--- src/rtl/pipeline_stall_ctrl.sv ---
// Stall/flush sequencer for the 5-stage pipeline; owns the IO enter-key handshake.
// Optional performance counters are enabled by defining STALL_PERF_EN.
module pipeline_stall_ctrl #(
  parameter int unsigned IO_TIMEOUT = 0,
  parameter int unsigned TO_W       = 24
) (
  input  logic        clk,
  input  logic        rst,
  input  logic        stall_req_if,
  input  logic        stall_req_id,
  input  logic        stall_req_io,
  input  logic        enter,
  input  logic        branch_flag,
  output logic [5:0]  stall,
  output logic        flush,
  output logic        io_waiting,
  output logic        io_ack
`ifdef STALL_PERF_EN
  ,
  output logic [31:0] perf_stall_cycles,
  output logic [15:0] perf_io_waits
`endif
);

  typedef enum logic [1:0] {
    ST_RUN,
    ST_IO_WAIT,
    ST_IO_ACK,
    ST_IO_REL
  } state_t;

  localparam logic [5:0] STALL_IO   = 6'b011111;
  localparam logic [5:0] STALL_ID   = 6'b000111;
  localparam logic [5:0] STALL_IF   = 6'b000011;
  localparam logic [TO_W-1:0] TO_LAST = TO_W'(IO_TIMEOUT - 1);

  state_t          state_q, state_d;
  logic [TO_W-1:0] cnt_q, cnt_d;
  logic            timeout_hit;

  assign timeout_hit = (IO_TIMEOUT != 0) && (cnt_q == TO_LAST);

  always_ff @(posedge clk) begin
    if (rst) begin
      state_q <= ST_RUN;
      cnt_q   <= '0;
    end else begin
      state_q <= state_d;
      cnt_q   <= cnt_d;
    end
  end

  always_comb begin
    state_d = state_q;
    cnt_d   = cnt_q;
    case (state_q)
      ST_RUN: begin
        if (stall_req_io) state_d = ST_IO_WAIT;
      end
      ST_IO_WAIT: begin
        if (cnt_q != '1) cnt_d = cnt_q + TO_W'(1);
        if (enter || timeout_hit) state_d = ST_IO_ACK;
      end
      ST_IO_ACK: state_d = ST_IO_REL;
      ST_IO_REL: begin
        state_d = ST_RUN;
        cnt_d   = '0;
      end
      default: state_d = ST_RUN;
    endcase
  end

  // IO_REL deliberately ignores stall_req_io so the IO instruction can leave MEM.
  always_comb begin
    logic io_hold;
    io_hold = (state_q == ST_IO_WAIT) || (state_q == ST_IO_ACK) ||
              ((state_q == ST_RUN) && stall_req_io);
    stall = '0;
    if (io_hold)           stall = STALL_IO;
    else if (stall_req_id) stall = STALL_ID;
    else if (stall_req_if) stall = STALL_IF;
    io_waiting = (state_q == ST_IO_WAIT);
    io_ack     = (state_q == ST_IO_ACK) && !rst;
    flush      = branch_flag && !stall[1];
  end

`ifdef STALL_PERF_EN
  logic [31:0] perf_stall_cycles_q, perf_stall_cycles_d;
  logic [15:0] perf_io_waits_q, perf_io_waits_d;

  always_comb begin
    perf_stall_cycles_d = perf_stall_cycles_q + 32'(stall[0]);
    perf_io_waits_d     = perf_io_waits_q;
    if ((state_q == ST_IO_WAIT) && (state_d == ST_IO_ACK))
      perf_io_waits_d = perf_io_waits_q + 16'd1;
  end

  always_ff @(posedge clk) begin
    if (rst) begin
      perf_stall_cycles_q <= '0;
      perf_io_waits_q     <= '0;
    end else begin
      perf_stall_cycles_q <= perf_stall_cycles_d;
      perf_io_waits_q     <= perf_io_waits_d;
    end
  end

  assign perf_stall_cycles = perf_stall_cycles_q;
  assign perf_io_waits     = perf_io_waits_q;
`endif

endmodule
--- config.mk ---
export PLATFORM = asap7
export DESIGN_NAME = pipeline_stall_ctrl
export DESIGN_NICKNAME = d
export VERILOG_FILES = /design/src/rtl/pipeline_stall_ctrl.sv
export SDC_FILE = /design/constraint.sdc
export NUM_CORES = 1
export LEC_CHECK = 0
export BUFFER_PORTS_ARGS = -buffer_cell BUFx2_ASAP7_75t_R
export CORE_AREA = 1 1 5.1 5.3
export CORNER = BC
export CTS_CLUSTER_DIAMETER = 25
export DETAILED_ROUTE_END_ITERATION = 8
export DIE_AREA = 0 0 6.1 6.3
export PLACE_DENSITY_LB_ADDON = 0.15
export SLEW_MARGIN = 20
export SYNTH_ARGS = -nofsm -noshare
export SYNTH_HDL_FRONTEND = slang
export SYNTH_SLANG_ARGS = --single-unit
--- constraint.sdc ---
# times in ps, capacitances in fF
create_clock -name clk -period 140 [get_ports clk]
set_clock_uncertainty 5 [all_clocks]
set_input_delay 14 -clock clk [delete_from_list [all_inputs] [get_ports clk]]
set_output_delay 14 -clock clk [all_outputs]
set_load 2 [all_outputs]
---- Word-level counts from Yosys, hierarchy flattened ----
Index checks and enable logic that the tools add are counted.
operators by class
  mux-type cells .......................... 6
  reduce and logical (&&, ||, !) cells .... 9
  equal/unequal tests ..................... 5
operators with widths
  kind                  number
  $pmux W2 S4           1
  $mux W2               3
  $mux W5               1
  $eq A2 B2 Y1 const B  2
  $ne A2 B2 Y1 const B  2
  $logic_and A1 B1 Y1   3
  $mux W3               1
  $eq A2 B1 Y1 const B  1
  $logic_not A1 Y1      2
  $logic_not A2 Y1      1
  $logic_or A1 B1 Y1    2
  $reduce_and A2 Y1     1
storage, ports and cells
  register bits ........................... 2
  logic and storage cells ................. 21
  output and inout bits ................... 9

---- Depth between registers and ports, before layout ----
Gate-level depths: netlist (run 1).
  depth in word-level cells ............... 6
  depth in mapped cells ................... 5

---- Worst setup path after synthesis (run 1) ----
Ideal clock, no wire load.
  path kind ............................... register to output
  start ................................... reg state_q[0]
  end ..................................... out stall[1]
  stages on the path, launching flop included .. 6
  slack ................................... -15.4 ps
  data arrival time ....................... 136.4 ps
  path buffers ............................ 2
  cell sequence ........................... DFFHQNx1 OR2x2 OA21x2 BUFx6f OR3x2 BUFx2
between the ends
  longest elaborated chain between the ends .. 4
ends and longest elaborated chain
  element                                                    line    source
  start: declaration                                         37      state_t state_q, state_d;
  start signal: assignment                                   48      state_q <= state_d;
  $eq A2 B1 Y1 (tied with other cells)                       -
  $logic_or A1 B1 Y1 or $logic_and A1 B1 Y1 (tied branches)  76, 77
  $logic_or A1 B1 Y1 *                                       76      io_hold = (state_q == ST_IO_WAIT) || (state_q == ST_IO_ACK) ||
  $mux W5 *                                                  79      if (io_hold) stall = STALL_IO;
  end: declaration                                           14      output logic [5:0] stall,
Every way passes the cells marked *; elsewhere a longest branch is shown, timed or not.

---- Worst setup path in the final report (run 1) ----
  start ................................... reg state_q[0]
  end ..................................... out stall[0]
The elaborated chain is that of the path after synthesis.

==> results of run 1 <==
[metrics by stage]
| stage | worst slack (ps) | instance area [um2] | hold WS (ps) | util [%] |
|---|---|---|---|---|
| after detailed placement | 3.385 | 4.330 | 30.62 | 26.40 |
| after CTS | -20.94 | 4.928 | 4.638 | 30.04 |
| after floorplan | -12.80 | 2.639 | 16.85 | - |
| final | -19.38 | 5.205 | 4.930 | 31.73 |
| after global placement | 4.417 | 4.330 | 29.80 | 26.40 |
| after global routing | -23.56 | 5.205 | 5.174 | 31.73 |
[what timing repair did]
item,4_1_cts,5_1_grt
resized for setup,10,4
setup buffers,3,2
cloned,0,0
pin swaps,0,2
setup endpoints to repair,8,8
[path summary, 6_finish.rpt]
| check | cells after the start | end | startpoint | slack [ps] |
|---|---|---|---|---|
| hold reg to reg | 3 | state_q[0] | state_q[0] | 67 |
| setup reg to reg | 5 | state_q[0] | state_q[1] | 17 |
| setup / recovery | 4 | stall[0] | state_q[0] | -19 |
| hold / removal | 3 | state_q[0] | rst | 5 |
[worst max-delay path: cells and delay by family, from the launching register on]
kind | cells | cell delay, ps
and+or+nand+nor | 2 | 45
buffers and inverters | 1 | 15
DFF | 1 | 41
AOI/OAI and AO/OA | 1 | 15
[synth_stat cells, types with 2 or more instances]
library cell	count
AND2x2	2
AND3x1	3
BUFx2	3
DFFHQNx1	2
INVx1	5
OA21x2	4
[per-layer routing]
metal / share of wire, % / GRT usage [%] / up-vias / routed length [um]
M3: 48 / 4.801 / 24 / 34
M2: 27 / 2.956 / 130 / 19
M1: - / - / 117 / -
M6: 0 / 0 / 0 / 0
M7: 0 / 0 / - / 0
M4: 14 / 2.638 / 10 / 10
M5: 8.5 / 2.829 / 0 / 6
[cell type report]
| class | count | area, um2 |
|---|---|---|
| Inverter | 5 | 0.2624 |
| Fill cell | 99 | 11.20 |
| Clock buffer | 3 | 0.2187 |
| Sequential cell | 2 | 0.5832 |
| Tap cell | 30 | 0.8748 |
| Multi-Input combinational cell | 15 | 1.414 |
| Timing Repair Buffer | 20 | 1.808 |
| Tie cell | 1 | 0.04374 |
[kinds of logic after synthesis]
group | Yosys count | synth area share, %
simple gates | 11 | 38.33
buf+inv | 9 | 22.22
compound gates | 4 | 15.56
flops | 2 | 22.22
other cells | 1 | 1.667
[layout by cell type, fill, tap and decap left out, types with 2 or more instances in the layout]
cell,instances
INVx1,3
DFFHQNx1,2
BUFx3,11
BUFx2,9
AND2x2,2
BUFx6f,2
OA21x2,4
AND3x1,3
[power by group]
| part | internal (mW) | total (mW) | switching [mW] |
|---|---|---|---|
| Sequential | 0.0241 | 0.0257 | 0.00155 |
| Clock | 0.0280 | 0.0404 | 0.0124 |
| Combinational | 0.0288 | 0.0467 | 0.0179 |
| Total | 0.0809 | 0.113 | 0.0318 |
==> impl_metrics.csv, run 1 <==
group,metric,value,unit
run_status,status,"finished, violations left",
run_status,violations,"setup timing",
synth,yosys_warnings,1,
global_route,grt_first_pass_wirelength,114,um
worst_hold_path,hold_class,"input port to flip-flop",
sta,slew_headroom,92.37,%
cts,clock-sinks,2,
place,dp_hpwl,54.80,um
synth,synthDistinctLibCells,14,
finish,syn2layout_area_growth,98.36,%
global_route,grt_pass1_vias,283,
drt,routed_via_density,3.697,
synth,ys_ff_latch,2,
power_and_ir_drop,p_leak,3.669,nW
sta,timing.final.ws_setup,-19.38,ps
die,die_w,6.100,um
sta,timing.fmax,6.274,GHz
critical_path,required,121,ps
die,core_region_area,16.40,um2
cts,tritoncts,"built",
run,maxCapViolations,0,
power_and_ir_drop,power_density,21660,mW/mm2
cts,cts_htree_levels,1,
cts,cts_root_buf,"BUFx2",
drt,drtPass1Iterations,1,
finish,final_layout_size_suffix_gt1_share,73.91,%
finish,largest_reg_flops,2,
sta,period_share,113.8,%
sta,final.setup.tns,-91.66,ps
synth,synth_ff_type,"DFFHQNx1",
critical_path,path_cells,"OR2x2 -> OA21x2 -> OR3x2 -> BUFx3",
synth,postSynthAreaPerCell,0.09719,um2
place,dp_cells,69,
sta,worst-slew-pin-transition,24.42,ps
critical_path,worstPathMaxFanout,4,
drt,wirelength,71,um
sta,slew_viol_final,0,
power_and_ir_drop,ir_worst_vdd,0.002637,V
global_route,grt_max_degree,5,
finish,fin_cells,76,
critical_path,worst-endpoint-arrival,140,ps
synth,synth_top_area_cell,"DFFHQNx1",
sta,rsz0062_at_grt,"yes",
sta,fin_crit,159.4,ps
finish,top_register,"state_q",
finish,fin_nets,55,
finish,insertedDiodeCount,0,
synth,synth_fp_nets,34,
global_route,track_usage,2.633,%
cts,clk_latency,24,ps
sta,hold_viol_final,0,
synth,async_reset_ff_share,0,%
drt,postRouteAntennaNets,0,
critical_path,critical_path.slowest_cell,"DFFHQNx1",
sta,finalSetupViolCount,7,
drt,drc,0,
drt,wl_per_cell,0.9342,um
die,die_area,38.43,um2
die,initial_utilization,16.00,%
cts,cts_inserted_buffers,3,
critical_path,worst-setup-path-type,"flip-flop to output pin",
critical_path,critPathCaptureType,"output pin",
synth,synth_area,2.624,um2
synth,synth.area.top_cells,"DFFHQNx1, OA21x2, AND3x1, BUFx2, INVx1",
die,rows,15,
critical_path,start_kind,"flip-flop",
power_and_ir_drop,total_power,0.1127,mW
critical_path,slowest_delay,41,ps
global_route,gr-total-overflow,0,
die,io_pins,16,
place,place.gp.congestion,0.4753,
synth,synthCells,27,
synth,seq_area_frac_synth,22.22,%
synth,synth_top_area_share,22.22,%
place,portBuffers,14,
die,fp.dieH,6.300,um
drt,num_vias,281,
cts,cts_buffer_depth,2,
drt,drt_iter0_drc,0,
cts,path_clk_slew,6,ps
cts,hold_buffers,0,
finish,reg_top3,"state_q: 2 flops",
(Power assumes the default switching activity.)
==> run 2, diff against run 1 <==
--- a/config.mk
+++ b/config.mk
@@ -8,6 +8,7 @@
 export BUFFER_PORTS_ARGS = -buffer_cell BUFx2_ASAP7_75t_R
 export CORE_AREA = 1 1 5.1 5.3
 export CORNER = BC
+export CTS_BUF_LIST = BUFx16f_ASAP7_75t_R
 export CTS_CLUSTER_DIAMETER = 25
 export DETAILED_ROUTE_END_ITERATION = 8
 export DIE_AREA = 0 0 6.1 6.3
==> constraint.sdc (replaced) <==
# times in ps, capacitances in fF
create_clock -name clk -period 160 [get_ports clk]
set_clock_uncertainty 5 [all_clocks]
set_input_delay 16 -clock clk [delete_from_list [all_inputs] [get_ports clk]]
set_output_delay 16 -clock clk [all_outputs]
set_load 2 [all_outputs]
==> impl_metrics.csv, run 2 (same netlist as run 1, synthesis figures left out) <==
group,metric,value,unit
finish,insertedDiodeCount,0,
die,initial_utilization,16.00,%
cts,tritoncts,"built",
sta,timing.fmax,6.123,GHz
finish,layout_common_cells,"BUFx2, INVx1, BUFx3",
critical_path,critPathCaptureType,"output pin",
finish,reg_top3,"state_q: 2 flops",
drt,wirelength,68,um
critical_path,start_kind,"flip-flop",
critical_path,slowest_delay,40,ps
global_route,grt_max_degree,5,
finish,postLayoutCellArea,5.453,um2
drt,num_vias,267,
critical_path,path_cells,"OR2x2 -> OA21x2 -> OR3x2 -> BUFx3",
critical_path,cp_top_family,"simple AND/OR/NAND/NOR gates",
drt,wl_per_cell,0.9315,um
power_and_ir_drop,p_int,0.2099,mW
sta,fin_crit,163.3,ps
die,io_pins,16,
power_and_ir_drop,clockPowerShare,78.0,%
drt,postRouteAntennaNets,0,
run_status,violations,"setup timing",
cts,clock-sinks,2,
worst_hold_path,min_from,"rst",
sta,period_share,102.1,%
finish,largest_reg_flops,2,
sta,whs,5.360,ps
global_route,grt_first_pass_wirelength,118,um
critical_path,critical_path.slowest_cell,"DFFHQNx1",
power_and_ir_drop,switchingPower,0.04155,mW
critical_path,r2r-end,"state_q[0]",
run_status,status,"finished, violations left",
power_and_ir_drop,switching_share,16.52,%
cts,path_clk_slew,5,ps
sta,slew_viol_final,0,
critical_path,worst-endpoint-arrival,142,ps
global_route,gr-total-overflow,0,
global_route,grt_pass1_vias,297,
power_and_ir_drop,pwr-share-seq,9.0,%
cts,cts_inserted_buffers,3,
power_and_ir_drop,p_leak,3.876,nW
die,rows,15,
die,fp.dieH,6.300,um
cts,clk_latency,26,ps
worst_hold_path,hold_depth,3,
die,die_area,38.43,um2
worst_hold_path,hold_class,"input port to flip-flop",
critical_path,worstPathMaxFanout,4,
power_and_ir_drop,total_power,0.2515,mW
finish,final_common_cell,"BUFx2",
sta,timing.final.ws_setup,-3.325,ps
sta,slew_headroom,92.34,%
finish,fin_nets,52,
cts,cts_buffer_depth,2,
power_and_ir_drop,p_comb_share,13.0,%
finish,final_layout_size_suffix_gt1_share,67.44,%
place,placed_area,4.330,um2
critical_path,worst_r2r_startpoint,"state_q[0]",
worst_hold_path,whs_endpoint,"state_q[0]",
sta,hold_viol_final,0,
drt,routed_via_density,3.658,
cts,cts_root_buf,"BUFx16f",
critical_path,r2r_slack,40,ps
die,core_region_area,16.40,um2
finish,syn2layout_area_growth,107.8,%
sta,rsz0062_at_grt,"yes",
place,place.gp.congestion,0.4781,
sta,worst-slew-pin-transition,24.50,ps
place,portBuffers,14,
sta,finalSetupViolCount,2,
finish,post-route-util,33.24,%
critical_path,worst-setup-path-type,"flip-flop to output pin",
cts,cts_htree_levels,1,
die,die_w,6.100,um
power_and_ir_drop,ir_worst_vdd,0.008012,V
run,maxCapViolations,0,
critical_path,r2r_cells,4,
finish,top_register,"state_q",
drt,drc,0,
global_route,track_usage,2.710,%
critical_path,required,139,ps
critical_path,critical_path_buf_inv_count,1,
power_and_ir_drop,power_density,46120,mW/mm2
drt,drtPass1Iterations,1,
drt,drt_iter0_drc,0,
place,pre_cts_ws,21.30,ps
==> run 2: cell count changes in the layout (fill, tap and decap cells not counted), sizes merged <==
cell | before | now
BUF | 23 | 20
==> run 2: worst max path at each step <==
stage | startpoint | end | depth (start not counted)
after floorplan | state_q[0] | stall[1] | 5
after global placement | state_q[1] | stall[0] | 4
after detailed placement | state_q[0] | stall[0] | 4
after CTS | state_q[0] | stall[0] | 4
after global routing | state_q[1] | stall[0] | 4
final | state_q[1] | stall[0] | 4
==> run 2: final cells by class <==
cell class                 count  area (um2)
inverter                       5      0.2187
tap                           30      0.8748
clock buffer                   3      0.9623
sequential                     2      0.5832
timing repair buffer          17       1.356
tie                            1     0.04374
fill                          89       10.95
multi-input combinational     15       1.414
==> run 2: power groups by stage <==
stage,Combinational [mW],Clock [mW],Sequential [mW]
CTS,0.0331,0.198,0.0226
global placement,0.0301,0,0.0227
finish,0.0328,0.196,0.0225
global route,0.0343,0.200,0.0226
floorplan,0.0216,0,0.0236
detailed placement,0.0305,0,0.0227
==> run 2: through the flow <==
step,TNS (ps),instances
global route,-16.17,73
global placement,0,69
floorplan,0,27
CTS,-8.217,73
finish,-6.398,73
detailed placement,0,69
==> run 2: timing repair <==
item	CTS	global route
setup endpoints to repair	3	3
setup buffers	1	0
hold buffers	0	0
gates resized for setup	4	0
pin swaps	2	0
==> run 2: tightest hold or removal path, delay by kind of cell <==
family                 cells  cell delay, ps
buffers and inverters      2              17
AOI/OAI and AO/OA          1              13
==> run 2: metal layers <==
layer	GRT usage [%]	vias to the layer above	wire (um)	share of wire (%)
M4	2.638	10	9	13
M2	2.959	124	19	28
M5	2.503	0	6	8.8
M3	5.370	22	33	49
M6	0	0	0	0
M1	-	111	-	-
M7	0	-	0	0
